[src/rtl/csa_pkg.sv]
//------------------------------------------------------------------------------
// csa_pkg
//   Shared definitions for the pipelined carry-select adder/subtractor.
//   - nseg()            : number of SEG-bit segments in a WIDTH-bit operand
//   - CSA_CHECK_PARAMS  : elaboration-time legality check for WIDTH/SEG
//   - s1_side_t         : stage-1 sideband carried next to the segment results
//                         (operand sign bits needed for the overflow flag)
//------------------------------------------------------------------------------
`ifndef CSA_PKG_SV
`define CSA_PKG_SV

// Expands to a generate-if at module scope; an illegal pairing stops
// elaboration instead of silently building a truncated adder.
`define CSA_CHECK_PARAMS(W, S) \
    if ((((W) % (S)) != 0) || ((S) < 2) || ((W) < (S))) begin : g_illegal_params \
        $error("csa_pipe: WIDTH must be a non-zero multiple of SEG and SEG must be >= 2"); \
    end

package csa_pkg;

    // Number of segments the operands are split into.
    function automatic int nseg(input int width, input int seg);
        return width / seg;
    endfunction

    // Sign bits of the effective operands, registered in stage 1 so the
    // overflow decision in stage 2 does not need the full operands.
    typedef struct packed {
        logic a_msb;
        logic bx_msb;
    } s1_side_t;

endpackage

`endif

[src/rtl/csa_seg.sv]
//------------------------------------------------------------------------------
// csa_seg
//   Combinational SEG-bit ripple adder that evaluates both carry-in guesses
//   at once. Stage 1 of csa_pipe registers both results; stage 2 picks one
//   once the real segment carry-in is known.
//
//   Ports:
//     i_a, i_b  in  SEG  segment operands (i_b already inverted for subtract)
//     o_sum0    out SEG  i_a + i_b + 0
//     o_co0     out 1    carry out for carry-in 0
//     o_sum1    out SEG  i_a + i_b + 1
//     o_co1     out 1    carry out for carry-in 1
//------------------------------------------------------------------------------
module csa_seg #(
    parameter int SEG = 8
) (
    input  logic [SEG-1:0] i_a,
    input  logic [SEG-1:0] i_b,
    output logic [SEG-1:0] o_sum0,
    output logic           o_co0,
    output logic [SEG-1:0] o_sum1,
    output logic           o_co1
);

    // Two independent ripple chains; w_c0/w_c1[k] is the carry into bit k.
    logic [SEG:0] w_c0;
    logic [SEG:0] w_c1;
    logic [SEG-1:0] w_p;
    logic [SEG-1:0] w_g;

    assign w_c0[0] = 1'b0;
    assign w_c1[0] = 1'b1;

    for (genvar gi = 0; gi < SEG; gi++) begin : g_bit
        assign w_p[gi]      = i_a[gi] ^ i_b[gi];
        assign w_g[gi]      = i_a[gi] & i_b[gi];
        assign o_sum0[gi]   = w_p[gi] ^ w_c0[gi];
        assign o_sum1[gi]   = w_p[gi] ^ w_c1[gi];
        assign w_c0[gi+1]   = w_g[gi] | (w_p[gi] & w_c0[gi]);
        assign w_c1[gi+1]   = w_g[gi] | (w_p[gi] & w_c1[gi]);
    end

    assign o_co0 = w_c0[SEG];
    assign o_co1 = w_c1[SEG];

endmodule

[src/rtl/csa_pipe.sv]
//------------------------------------------------------------------------------
// csa_pipe
//   Two-stage pipelined carry-select adder/subtractor with an elastic
//   valid/ready handshake (two operations in flight, full rate when the
//   consumer never stalls).
//
//   Stage 1: per-segment ripple sums for both carry-in guesses (segment 0
//            uses the real carry-in and stores only its chosen result).
//   Stage 2: carry-select chain across segments, output mux, carry-out and
//            signed overflow.
//
//   Parameters:
//     WIDTH  operand/result width, a multiple of SEG
//     SEG    segment width, >= 2
//   Ports:
//     clock      in   rising-edge clock
//     reset_n    in   asynchronous active-low reset
//     in_valid   in   operation offered
//     in_ready   out  operation accepted when in_valid && in_ready
//     a, b       in   operands
//     ci         in   carry-in for add (ignored when sub = 1)
//     sub        in   0: a + b + ci, 1: a - b
//     out_valid  out  result valid
//     out_ready  in   result consumed when out_valid && out_ready
//     out        out  sum/difference modulo 2^WIDTH
//     co         out  carry out of the MSB (subtract: 1 = no borrow)
//     ovf        out  signed two's-complement overflow
//------------------------------------------------------------------------------
module csa_pipe
    import csa_pkg::*;
#(
    parameter int WIDTH = 32,
    parameter int SEG   = 8
) (
    input  logic             clock,
    input  logic             reset_n,
    input  logic             in_valid,
    output logic             in_ready,
    input  logic [WIDTH-1:0] a,
    input  logic [WIDTH-1:0] b,
    input  logic             ci,
    input  logic             sub,
    output logic             out_valid,
    input  logic             out_ready,
    output logic [WIDTH-1:0] out,
    output logic             co,
    output logic             ovf
);

    localparam int N = nseg(WIDTH, SEG);

    `CSA_CHECK_PARAMS(WIDTH, SEG)

    //--------------------------------------------------------------------------
    // Handshake
    //--------------------------------------------------------------------------
    logic w_s1_adv;
    logic w_s2_adv;
    logic r_s1_valid;
    logic r_out_valid;

    // S2 may take new data whenever it is empty or being drained this cycle;
    // S1 may refill whenever it is empty or moving into S2. This lets a full
    // pipe drain and refill in the same cycle.
    assign w_s2_adv = !r_out_valid || out_ready;
    assign w_s1_adv = !r_s1_valid || w_s2_adv;
    assign in_ready = w_s1_adv;

    //--------------------------------------------------------------------------
    // Effective operands
    //--------------------------------------------------------------------------
    logic [WIDTH-1:0] w_bx;
    logic             w_cin;

    // Subtract is a + ~b + 1, so the external carry-in is overridden.
    assign w_bx  = sub ? ~b : b;
    assign w_cin = sub | ci;

    //--------------------------------------------------------------------------
    // Stage 1: segment 0 (real carry-in known, single result kept)
    //--------------------------------------------------------------------------
    logic [SEG-1:0] w_sum_lo;
    logic           w_co_lo;
    logic [SEG-1:0] r_sum_lo;
    logic           r_co_lo;
    s1_side_t       w_side;
    s1_side_t       r_side;

    assign {w_co_lo, w_sum_lo} = {1'b0, a[SEG-1:0]}
                               + {1'b0, w_bx[SEG-1:0]}
                               + {{SEG{1'b0}}, w_cin};

    assign w_side.a_msb  = a[WIDTH-1];
    assign w_side.bx_msb = w_bx[WIDTH-1];

    always_ff @(posedge clock or negedge reset_n) begin
        if (!reset_n) begin
            r_s1_valid <= 1'b0;
            r_sum_lo   <= '0;
            r_co_lo    <= 1'b0;
            r_side     <= '0;
        end else if (w_s1_adv) begin
            r_s1_valid <= in_valid;
            r_sum_lo   <= w_sum_lo;
            r_co_lo    <= w_co_lo;
            r_side     <= w_side;
        end
    end

    //--------------------------------------------------------------------------
    // Stage 1 registers and stage 2 select logic for segments 1..N-1
    //--------------------------------------------------------------------------
    // w_c[k] is the resolved carry into segment k (segment 0 already consumed
    // the real carry-in, so the chain starts at its registered carry-out).
    logic [N:1]       w_c;
    logic [WIDTH-1:0] w_out_next;

    assign w_c[1]                = r_co_lo;
    assign w_out_next[SEG-1:0]   = r_sum_lo;

    for (genvar gi = 1; gi < N; gi++) begin : g_seg
        logic [SEG-1:0] w_sum0;
        logic [SEG-1:0] w_sum1;
        logic           w_co0;
        logic           w_co1;
        logic [SEG-1:0] r_sum0;
        logic [SEG-1:0] r_sum1;
        logic           r_co0;
        logic           r_co1;

        csa_seg #(
            .SEG (SEG)
        ) u_seg (
            .i_a    (a[gi*SEG +: SEG]),
            .i_b    (w_bx[gi*SEG +: SEG]),
            .o_sum0 (w_sum0),
            .o_co0  (w_co0),
            .o_sum1 (w_sum1),
            .o_co1  (w_co1)
        );

        always_ff @(posedge clock or negedge reset_n) begin
            if (!reset_n) begin
                r_sum0 <= '0;
                r_sum1 <= '0;
                r_co0  <= 1'b0;
                r_co1  <= 1'b0;
            end else if (w_s1_adv) begin
                r_sum0 <= w_sum0;
                r_sum1 <= w_sum1;
                r_co0  <= w_co0;
                r_co1  <= w_co1;
            end
        end

        // One mux level per segment: this chain is the stage-2 critical path.
        assign w_c[gi+1]                  = w_c[gi] ? r_co1  : r_co0;
        assign w_out_next[gi*SEG +: SEG]  = w_c[gi] ? r_sum1 : r_sum0;
    end

    //--------------------------------------------------------------------------
    // Stage 2: result registers
    //--------------------------------------------------------------------------
    logic             w_ovf_next;
    logic [WIDTH-1:0] r_out;
    logic             r_co;
    logic             r_ovf;

    // Overflow only when both effective operands share a sign and the result
    // sign differs from it.
    assign w_ovf_next = (r_side.a_msb == r_side.bx_msb)
                     && (w_out_next[WIDTH-1] != r_side.a_msb);

    always_ff @(posedge clock or negedge reset_n) begin
        if (!reset_n) begin
            r_out_valid <= 1'b0;
            r_out       <= '0;
            r_co        <= 1'b0;
            r_ovf       <= 1'b0;
        end else if (w_s2_adv) begin
            r_out_valid <= r_s1_valid;
            r_out       <= w_out_next;
            r_co        <= w_c[N];
            r_ovf       <= w_ovf_next;
        end
    end

    assign out_valid = r_out_valid;
    assign out       = r_out;
    assign co        = r_co;
    assign ovf       = r_ovf;

endmodule

[config.mk]
export PLATFORM = asap7
export DESIGN_NAME = csa_pipe
export DESIGN_NICKNAME = d
export VERILOG_FILES = /design/src/rtl/csa_pkg.sv /design/src/rtl/csa_seg.sv /design/src/rtl/csa_pipe.sv
export SDC_FILE = /design/constraint.sdc
export NUM_CORES = 1
export LEC_CHECK = 0
export BUFFER_PORTS_ARGS = -buffer_cell BUFx2_ASAP7_75t_R
export CORE_ASPECT_RATIO = 0.5
export CORE_MARGIN = 3
export CORE_UTILIZATION = 48
export CORNER = TC
export CTS_BUF_LIST = BUFx8_ASAP7_75t_R
export CTS_CLUSTER_SIZE = 20
export DETAILED_ROUTE_END_ITERATION = 8
export PLACE_DENSITY = 0.73
export SLEW_MARGIN = 5
export SYNTH_ARGS = -nofsm -noshare
export SYNTH_HDL_FRONTEND = slang
export SYNTH_SLANG_ARGS = --single-unit
[constraint.sdc]
# times in ps, capacitances in fF
create_clock -name clock -period 710 [get_ports clock]
set_input_delay 177.5 -clock clock [delete_from_list [all_inputs] [get_ports clock]]
set_output_delay 177.5 -clock clock [all_outputs]
set_load 0.5 [all_outputs]
==> impl_metrics.yaml, run 1 <==
run_status:
  status: "complete, no violations"
floorplanning:
  rows: 34
  die_height_um: 15.5
  core_area_um2: 174
  dieArea_um2: 385
  ios: 106
  die_x_um: 24.9
  start_util: 0.496
cts:
  cts_resized: 0
  clkLatencyLatePin_ps: 56
  clkTransAtPathRegs_ps: 19
  h-tree-depth: 3
  cts.sinks: 101
  cts_made_buffers: 9
  cts_tree: "done"
  cts_setup_buffers: 0
  cts_root_buf: "BUFx8"
  clk_path_buf_depth: 2
  postCtsHoldBufs: 0
timing:
  clock_skew_ps: 3.60
  rsz0062_at_grt: "no"
  fin_ws_ps: 136
  tns_ps: 0
  final_max_slew_viol_count: 0
  hold_violations: 0
  min_period_over_period: 0.808
  setup_violations: 0
  max_freq_mhz: 1740
  tightest_slew_ps: 260
  relSlewSlack: 0.187
  fin_crit_ps: 574
setup_path:
  start_kind: "input port"
  path_cells: "BUFx2, BUFx3, XOR2x2, FAx1, INVx1, FAx1, INVx1, FAx1, INVx1, FAx1, INVx1, FAx1, INVx1, FAx1, FAx1, AO21x1"
  cp_max_fo: 15
  critPathBufInv: 7
  cp.required_ps: 747
  cp_top_family: "adder cells"
  critical_path_class: "input port to flip-flop"
  path_common_cell: "FAx1"
  cp-end-kind: "flip-flop"
  critPathSlowestCell: "FAx1"
  slowest_delay_ps: 47
  crit_arrival_ps: 611
routing:
  num_vias: 5526
  drc_errors: 0
  wl_per_cell_um: 2.14
  drt_iter0_drc: 108
  final_antenna_net_count: 0
  dr.pass1.iters: 2
  via_per_inst: 6.61
  wirelength_um: 1790
global_routing:
  overflow: 0
  grt_max_degree: 105
  grt_util_all_layers: 0.0565
  grt_pass1_wl_um: 2800
  grt_pass1_vias: 5231
power_and_ir_drop:
  report.power.total_mw: 0.592
  power_frac_clock: 0.186
  combPwrFrac: 0.394
  power_leakage_nw: 57.2
  internal_power_mw: 0.390
  switching_share: 0.342
  powerDensity_nw_per_um2: 5870
  switchingPower_mw: 0.202
  vdd_drop_max_v: 0.00169
  seq_power_share: 0.420
layout:
  insertedDiodeCount: 0
  final_common_cell: "INVx1"
  drive_above_1_share: 0.344
  stdcell_count: 836
  fin_nets: 881
  mostFrequentLayoutCells: "111 x INVx1, 104 x BUFx2, 101 x DFFASRHQNx1, 101 x TIEHIx1, 52 x NAND2x1"
  syn_to_final_growth_pct: 17.2
  fillCellCount: 923
synthesis:
  syn_inst: 571
  synth_comb_area_leader: "compound AO/OA/AOI/OAI gates"
  yosys_warnings: 1
  synth-xor-area-share: 0.0671
  synth_cell_types: 27
  syn_area_um2: 86.0
  syn_area_per_cell_um2: 0.151
  yosysSeqAreaShare: 0.445
  synth_seq_cells: 101
  synth_compound_area_frac: 0.176
  synth-simple-area-share: 0.110
  synth_fa_ha_area_frac: 0.117
placed_design:
  dp_slack_ps: 73.5
  dp_cells: 820
  io_buffers: 105
  place_congestion: 0.540
  hpwl_um: 1360
min_path:
  hp-class: "flip-flop to flip-flop"
run:
  cap_violations: 0
==> flip-flops by register name, summed over array words and instances, names as in the netlist <==
name          cells
out_valid         1
g_seg.r_sum0     24
ovf               1
g_seg.r_co0       3
r_co_lo           1
r_sum_lo          8
r_side            2
out              32
co                1
r_s1_valid        1
g_seg.r_sum1     24
g_seg.r_co1       3
==> routing by layer <==
metal,routed length (um),GRT usage
M2,620,0.118
M3,777,0.100
M4,211,0.0257
M5,178,0.0360
M6,0,0
M7,0,0
==> logic make-up after synthesis <==
family | after synthesis
other | 1
adders and majority gates | 50
DFF | 101
AOI/OAI and AO/OA | 136
and+or+nand+nor | 106
xor gates and xnor gates | 36
buffers and inverters | 141
==> cell usage after synthesis (all sizes together) <==
master / number / area share
AND2: 21 / 0.021
AND3: 1 / 0.0010
AO21: 40 / 0.041
AO211: 8 / 0.022
AOI21: 19 / 0.026
AOI211: 1 / 0.0020
BUF: 30 / 0.028
DFFASRHQN: 101 / 0.45
FA: 48 / 0.11
INV: 111 / 0.057
MAJ: 2 / 0.0031
NAND2: 52 / 0.053
NAND3: 1 / 0.0019
NOR2: 19 / 0.020
OA21: 37 / 0.044
OA211: 26 / 0.035
OAI21: 5 / 0.0068
OR2: 6 / 0.0061
OR3: 5 / 0.0051
OR5: 1 / 0.0014
TIEHI: 1 / 0.00051
XNOR2: 11 / 0.021
XOR2: 25 / 0.047
==> area by class of cell <==
type / instances / area [um^2] / area share
multi-input combinational: 328 / 40.4 / 0.401
inverter: 111 / 4.88 / 0.0484
clock buffer: 9 / 1.57 / 0.0156
tap: 68 / 1.98 / 0.0197
timing repair buffer: 111 / 8.25 / 0.0819
sequential: 101 / 38.3 / 0.380
clock inverter: 7 / 1.01 / 0.00998
tie: 101 / 4.42 / 0.0438
==> power groups by stage <==
stage	Clock, mW	Sequential [mW]	Combinational [mW]
global placement	0	0.253	0.233
floorplan	0	0.247	0.189
CTS	0.111	0.249	0.237
global route	0.116	0.252	0.249
finish	0.110	0.249	0.233
detailed placement	0	0.253	0.236
==> worst paths after layout <==
| check | from | end | slack, ps | cells after the start |
|---|---|---|---|---|
| setup / recovery | sub | g_seg[2].r_sum0[7]$_DFFE_PN0P_ | 136 | 16 |
| hold / removal | g_seg[3].r_sum0[0]$_DFFE_PN0P_ | g_seg[3].r_sum0[0]$_DFFE_PN0P_ | 56 | 1 |
| setup reg to reg | r_co_lo$_DFFE_PN0P_ | ovf$_DFFE_PN0P_ | 255 | 5 |
| hold reg to reg | g_seg[3].r_sum0[0]$_DFFE_PN0P_ | g_seg[3].r_sum0[0]$_DFFE_PN0P_ | 56 | 1 |
| max in group asynchronous | reset_n | g_seg[2].r_sum0[0]$_DFFE_PN0P_ | 392 | 2 |
| min in group asynchronous | reset_n | out[18]$_DFFE_PN0P_ | 139 | 1 |
==> through the flow <==
step	utilization	instance area, um^2	hold slack, ps
final	0.581	101	56.4
after global routing	0.581	101	58.2
after CTS	0.581	101	56.4
after detailed placement	0.566	98.2	57.0
after global placement	0.566	98.2	56.5
after floorplan	-	90.4	54.9
(Power assumes the default switching activity.)
==> inputs of run 2 (changes only) <==
Settings changed: ABC_AREA set to 1.
Clock period 710 ps to 570 ps, I/O delays scaled along.
==> run 2 against run 1 <==
Area after synthesis increased by 0.41%. Clock-buffer cell count increased by 1. Clock power increased by 35%. Largest power group unchanged.
==> impl_metrics.yaml, run 2 <==
run_status:
  status: "complete, no violations"
synthesis:
  yosys_warnings: 1
  synth_comb_area_leader: "compound AO/OA/AOI/OAI gates"
  syn_area_um2: 86.3
  synth_compound_area_frac: 0.194
  synth_area_leader_cell: "DFFASRHQNx1"
  synth-simple-area-share: 0.0974
  yosysSeqAreaShare: 0.443
  synth_cell_types: 29
  synth-xor-area-share: 0.0650
  syn_area_per_cell_um2: 0.150
  synth_seq_cells: 101
  synth.top_cells.by_count: "105 x INVx1, 101 x DFFASRHQNx1, 74 x AO21x1"
  yosys-top-cells-area: "DFFASRHQNx1 44%, FAx1 11%, AO21x1 7.5%"
  synth.most_common_cell: "INVx1"
  asyncSetResetFlopFracSynth: 1.00
  syn_inst: 577
  synth_flop_cell: "DFFASRHQNx1"
  netlist.area_leader.share: 0.443
  synth_fa_ha_area_frac: 0.115
power_and_ir_drop:
  power_leakage_nw: 58.0
  internal_power_mw: 0.472
  power_frac_clock: 0.199
  combPwrFrac: 0.383
  switching_share: 0.364
  vdd_drop_max_v: 0.00221
  powerDensity_nw_per_um2: 7290
  switchingPower_mw: 0.270
  seq_power_share: 0.418
timing:
  hold_ws_ps: 54.7
  min_period_over_period: 0.927
  final_max_slew_viol_count: 0
  hold_violations: 0
  max_freq_mhz: 1890
  rsz0062_at_grt: "no"
  setup_violations: 0
  tightest_slew_ps: 294
  fin_crit_ps: 529
  clock_skew_ps: 5.27
  relSlewSlack: 0.0817
cts:
  cts_tree: "done"
  cts_made_buffers: 9
  clk_path_buf_depth: 2
  clkTransAtPathRegs_ps: 19
  cts_setup_buffers: 0
  h-tree-depth: 3
  cts_resized: 0
  postCtsHoldBufs: 0
  cts_root_buf: "BUFx8"
  cts.sinks: 101
  clkLatencyLatePin_ps: 58
layout:
  largest_reg_flops: 32
  mostFrequentLayoutCells: "105 x INVx1, 104 x BUFx2, 101 x DFFASRHQNx1, 101 x TIEHIx1, 74 x AO21x1"
  fillCellCount: 905
  fin_util: 0.587
  final-seq-area_um2: 38.3
  syn_to_final_growth_pct: 17.9
  multi_input_area_um2: 40.7
  final_common_cell: "INVx1"
  insertedDiodeCount: 0
  fin_nets: 894
  drive_above_1_share: 0.274
routing:
  drt_iter0_drc: 121
  final_antenna_net_count: 0
  via_per_inst: 6.58
  wl_per_cell_um: 2.24
  drc_errors: 0
  num_vias: 5589
  wirelength_um: 1900
  dr.pass1.iters: 4
setup_path:
  cp.required_ps: 607
  critPathBufInv: 7
  slowest_delay_ps: 49
  start_kind: "input port"
  cp-end-kind: "flip-flop"
  critPathSlowestCell: "FAx1"
  cp_max_fo: 7
  path_cells: "BUFx2, BUFx6f, XOR2x2, OR2x2, FAx1, INVx1, FAx1, INVx1, FAx1, INVx1, FAx1, INVx1, FAx1, INVx1, FAx1, FAx1, AO21x1"
  critical_path_class: "input port to flip-flop"
  crit_arrival_ps: 566
  path_common_cell: "FAx1"
  cp_top_family: "adder cells"
floorplanning:
  core_area_um2: 174
  ios: 106
  start_util: 0.498
  die_x_um: 25.0
  die_height_um: 15.5
  rows: 34
  dieArea_um2: 387
min_path:
  hp-class: "flip-flop to flip-flop"
placed_design:
  place_congestion: 0.572
  io_buffers: 105
  hpwl_um: 1440
global_routing:
  grt_pass1_vias: 5323
  overflow: 0
  grt_max_degree: 76
  grt_util_all_layers: 0.0600
  grt_pass1_wl_um: 2940
run:
  cap_violations: 0
run 2: cell types whose count changed after synthesis, sizes merged, moves of 5 or more:
cell	before	now
AND3	1	8
NAND2	52	28
NOR2	19	44
AO21	40	74
OA211	26	0
OAI21	5	24
AOI22	0	23
XNOR2	11	6
AOI21	19	9
AO211	8	0
AND2	21	7
OA21	37	27
run 2: final timing paths:
check	start	endpoint	slack [ps]	cells past startpoint
max in group asynchronous	reset_n	out[16]$_DFFE_PN0P_	290	2
min reg2reg	g_seg[2].r_sum1[2]$_DFFE_PN0P_	g_seg[2].r_sum1[2]$_DFFE_PN0P_	55	1
min in group asynchronous	reset_n	out[28]$_DFFE_PN0P_	96	1
max	sub	g_seg[3].r_sum1[7]$_DFFE_PN0P_	41	17
max reg2reg	r_co_lo$_DFFE_PN0P_	out[26]$_DFFE_PN0P_	221	5
min	g_seg[2].r_sum1[2]$_DFFE_PN0P_	g_seg[2].r_sum1[2]$_DFFE_PN0P_	55	1
run 2: metal layers:
layer / vias to the layer above / wire [um] / GRT usage
M7: - / 0 / 0
M6: 0 / 0 / 0
M5: 6 / 159 / 0.0317
M4: 91 / 253 / 0.0299
M3: 393 / 856 / 0.108
M2: 3107 / 630 / 0.127
M1: 1992 / - / -
run 2: logic make-up after synthesis:
family | after synthesis
AOI/OAI and AO/OA | 159
xor gates and xnor gates | 35
adders and majority gates | 49
buffers and inverters | 138
DFF | 101
other | 1
and+or+nand+nor | 94
run 2: final cells by class:
| cell class | instances | share of cell area |
|---|---|---|
| well taps | 68 | 0.0195 |
| flip-flops and latches | 101 | 0.376 |
| inverters | 107 | 0.0468 |
| multi-input cells | 337 | 0.400 |
| clock inverters | 6 | 0.00845 |
| clock buffers | 10 | 0.0172 |
| tie cells | 101 | 0.0434 |
| repair buffers | 119 | 0.0891 |
run 2: worst reg2reg max path, stage by stage (launching register included):
cell         delay [ps]
DFFASRHQNx1         139
NAND2x1              51
AOI21x1              40
NOR2x2               44
OA21x2               39
AOI22x1              15
run 2: power groups by stage:
stage | registers, mW | clock network, mW | logic [mW]
floorplan | 0.308 | 0 | 0.229
global placement | 0.315 | 0 | 0.285
detailed placement | 0.316 | 0 | 0.287
CTS | 0.311 | 0.149 | 0.288
global route | 0.314 | 0.155 | 0.304
finish | 0.310 | 0.148 | 0.284
run 2: per-stage QoR:
step           area (um^2)  cells  setup TNS [ps]  worst slack (ps)  power (mW)
6_report               102    849               0              41.4       0.742
5_1_grt                102    849               0              19.1       0.773
4_1_cts                102    849               0              37.8       0.748
3_5_place_dp          99.2    833            -129             -22.3       0.603
3_3_place_gp          99.2    833           -47.5             -18.1       0.599
2_1_floorplan         91.3    677           -13.1             -13.1       0.537
==> inputs of run 3 (changes only) <==
Settings changed: CORE_MARGIN 3 to unset, REMOVE_ABC_BUFFERS set to 1.
==> run 3 against run 2 <==
Core utilization is 0.15 points lower. Largest cell class unchanged. Setup slack worse by 6.6 ps. Global-route usage is 2.5 points higher. Die area is 38% lower. Non-clock buffer count is 4 higher. Cell count is 0.24% higher. Largest power group unchanged.
==> impl_metrics.yaml, run 3 (synthesized netlist as in run 2, its figures left out) <==
cts:
  cts_made_buffers: 9
  h-tree-depth: 3
  cts.sinks: 101
  clkLatencyLatePin_ps: 56
  cts_resized: 0
  cts_tree: "done"
  cts_setup_buffers: 0
  postCtsHoldBufs: 0
  cts_root_buf: "BUFx8"
  clkTransAtPathRegs_ps: 21
  clk_path_buf_depth: 2
power_and_ir_drop:
  power_leakage_nw: 57.8
  seq_power_share: 0.431
  powerDensity_nw_per_um2: 7090
  switching_share: 0.356
  internal_power_mw: 0.464
  combPwrFrac: 0.392
  power_frac_clock: 0.177
  switchingPower_mw: 0.256
  vdd_drop_max_v: 0.00206
setup_path:
  r2r-end: "g_seg[3].r_sum1[0]$_DFFE_PN0P_"
  cp-end-kind: "flip-flop"
  crit_arrival_ps: 571
  cp.required_ps: 606
  r2r_start: "out_valid$_DFFE_PN0P_"
  r2r_cells: 6
  cp_max_fo: 7
  start_kind: "input port"
  r2r_slack_ps: 204
  critical_path_class: "input port to flip-flop"
  cp-endpoint: "g_seg[3].r_sum0[7]$_DFFE_PN0P_"
  startpoint: "sub"
placed_design:
  dp_cells: 837
  hpwl_um: 1190
  place_congestion: 0.568
  dp_slack_ps: -26.5
  io_buffers: 105
routing:
  drt_iter0_drc: 123
  route.m3.wl_um: 762
  wl_m2_um: 586
  wirelength_um: 1600
  wl_m4_um: 186
  top_layer_used: "M5"
  dr.pass1.iters: 4
  num_vias: 5616
  wl_per_cell_um: 1.88
  drc_errors: 0
  via_per_inst: 6.60
  final_antenna_net_count: 0
timing:
  final_max_slew_viol_count: 0
  clock_skew_ps: 4.68
  relSlewSlack: 0.314
  rsz0062_at_grt: "no"
  tns_ps: 0
  max_freq_mhz: 1870
  fin_crit_ps: 535
  fin_ws_ps: 34.7
  tightest_slew_ps: 220
  hold_violations: 0
  min_period_over_period: 0.939
  setup_violations: 0
min_path:
  hp-class: "flip-flop to flip-flop"
global_routing:
  grt_max_degree: 64
  grt_pass1_wl_um: 2660
  grt_pass1_vias: 5497
  grt_util_all_layers: 0.0853
  overflow: 0
floorplanning:
  start_util: 0.498
  rows: 34
  core_area_um2: 174
  dieArea_um2: 241
  ios: 106
  die_x_um: 21.0
  die_height_um: 11.5
layout:
  final_common_cell: "INVx1"
  mostFrequentLayoutCells: "106 x INVx1, 104 x BUFx2, 101 x DFFASRHQNx1, 101 x TIEHIx1, 74 x AO21x1"
  fin_nets: 898
  insertedDiodeCount: 0
  drive_above_1_share: 0.275
  syn_to_final_growth_pct: 17.6
  stdcell_count: 851
  fin_util: 0.585
  largest_reg_flops: 32
run:
  cap_violations: 0
run_status:
  status: "complete, no violations"
run 3: cell types whose count changed in the layout (fill, tap and decap cells not counted), moves of 2 or more:
cell	before	now
INVx6	3	1
INVx3	0	2
BUFx3	12	15
INVx4	0	2
run 3: layer usage:
metal | GRT usage | vias to the layer above
M7 | 0 | -
M6 | 0 | 0
M5 | 0.0234 | 0
M3 | 0.167 | 384
M4 | 0.0298 | 71
M2 | 0.199 | 3163
M1 | - | 1998
run 3: how the worst min path moves through the flow:
stage | startpoint | endpoint | slack (ps) | cells past startpoint
finish | r_s1_valid$_DFFE_PN0P_ | out_valid$_DFFE_PN0P_ | 52 | 1
detailed placement | r_s1_valid$_DFFE_PN0P_ | out_valid$_DFFE_PN0P_ | 55 | 1
global route | r_s1_valid$_DFFE_PN0P_ | out_valid$_DFFE_PN0P_ | 56 | 1
global placement | r_s1_valid$_DFFE_PN0P_ | out_valid$_DFFE_PN0P_ | 55 | 1
floorplan | r_s1_valid$_DFFE_PN0P_ | out_valid$_DFFE_PN0P_ | 54 | 1
CTS | r_s1_valid$_DFFE_PN0P_ | out_valid$_DFFE_PN0P_ | 54 | 1
run 3: cell type report:
cell class,instances,area [um^2]
fillers,929,72.0
multi-input cells,337,40.7
flip-flops and latches,101,38.3
repair buffers,123,9.48
inverters,107,4.77
tie cells,101,4.42
well taps,68,1.98
clock buffers,9,1.57
clock inverters,5,0.365
run 3: critical path: stages:
cell,delay (ps)
BUFx2,22
BUFx3,25
BUFx3,27
XOR2x2,38
FAx1,26
INVx1,18
FAx1,23
INVx1,17
FAx1,23
INVx1,17
FAx1,23
INVx1,17
FAx1,23
INVx1,17
FAx1,34
FAx1,52
AO21x1,24
run 3: power groups by stage:
| stage | combinational [mW] | sequential, mW | clock [mW] |
|---|---|---|---|
| final | 0.282 | 0.310 | 0.127 |
| after global routing | 0.299 | 0.314 | 0.135 |
| after CTS | 0.284 | 0.311 | 0.130 |
| after detailed placement | 0.284 | 0.315 | 0 |
| after global placement | 0.281 | 0.315 | 0 |
| after floorplan | 0.218 | 0.310 | 0 |
run 3: metrics by stage:
stage	instance area (um^2)	power, mW	hold slack (ps)
6_report	102	0.720	52.5
5_1_grt	102	0.748	56.1
4_1_cts	102	0.725	54.0
3_5_place_dp	99.6	0.599	54.7
3_3_place_gp	99.6	0.595	54.6
2_1_floorplan	88.2	0.528	53.9
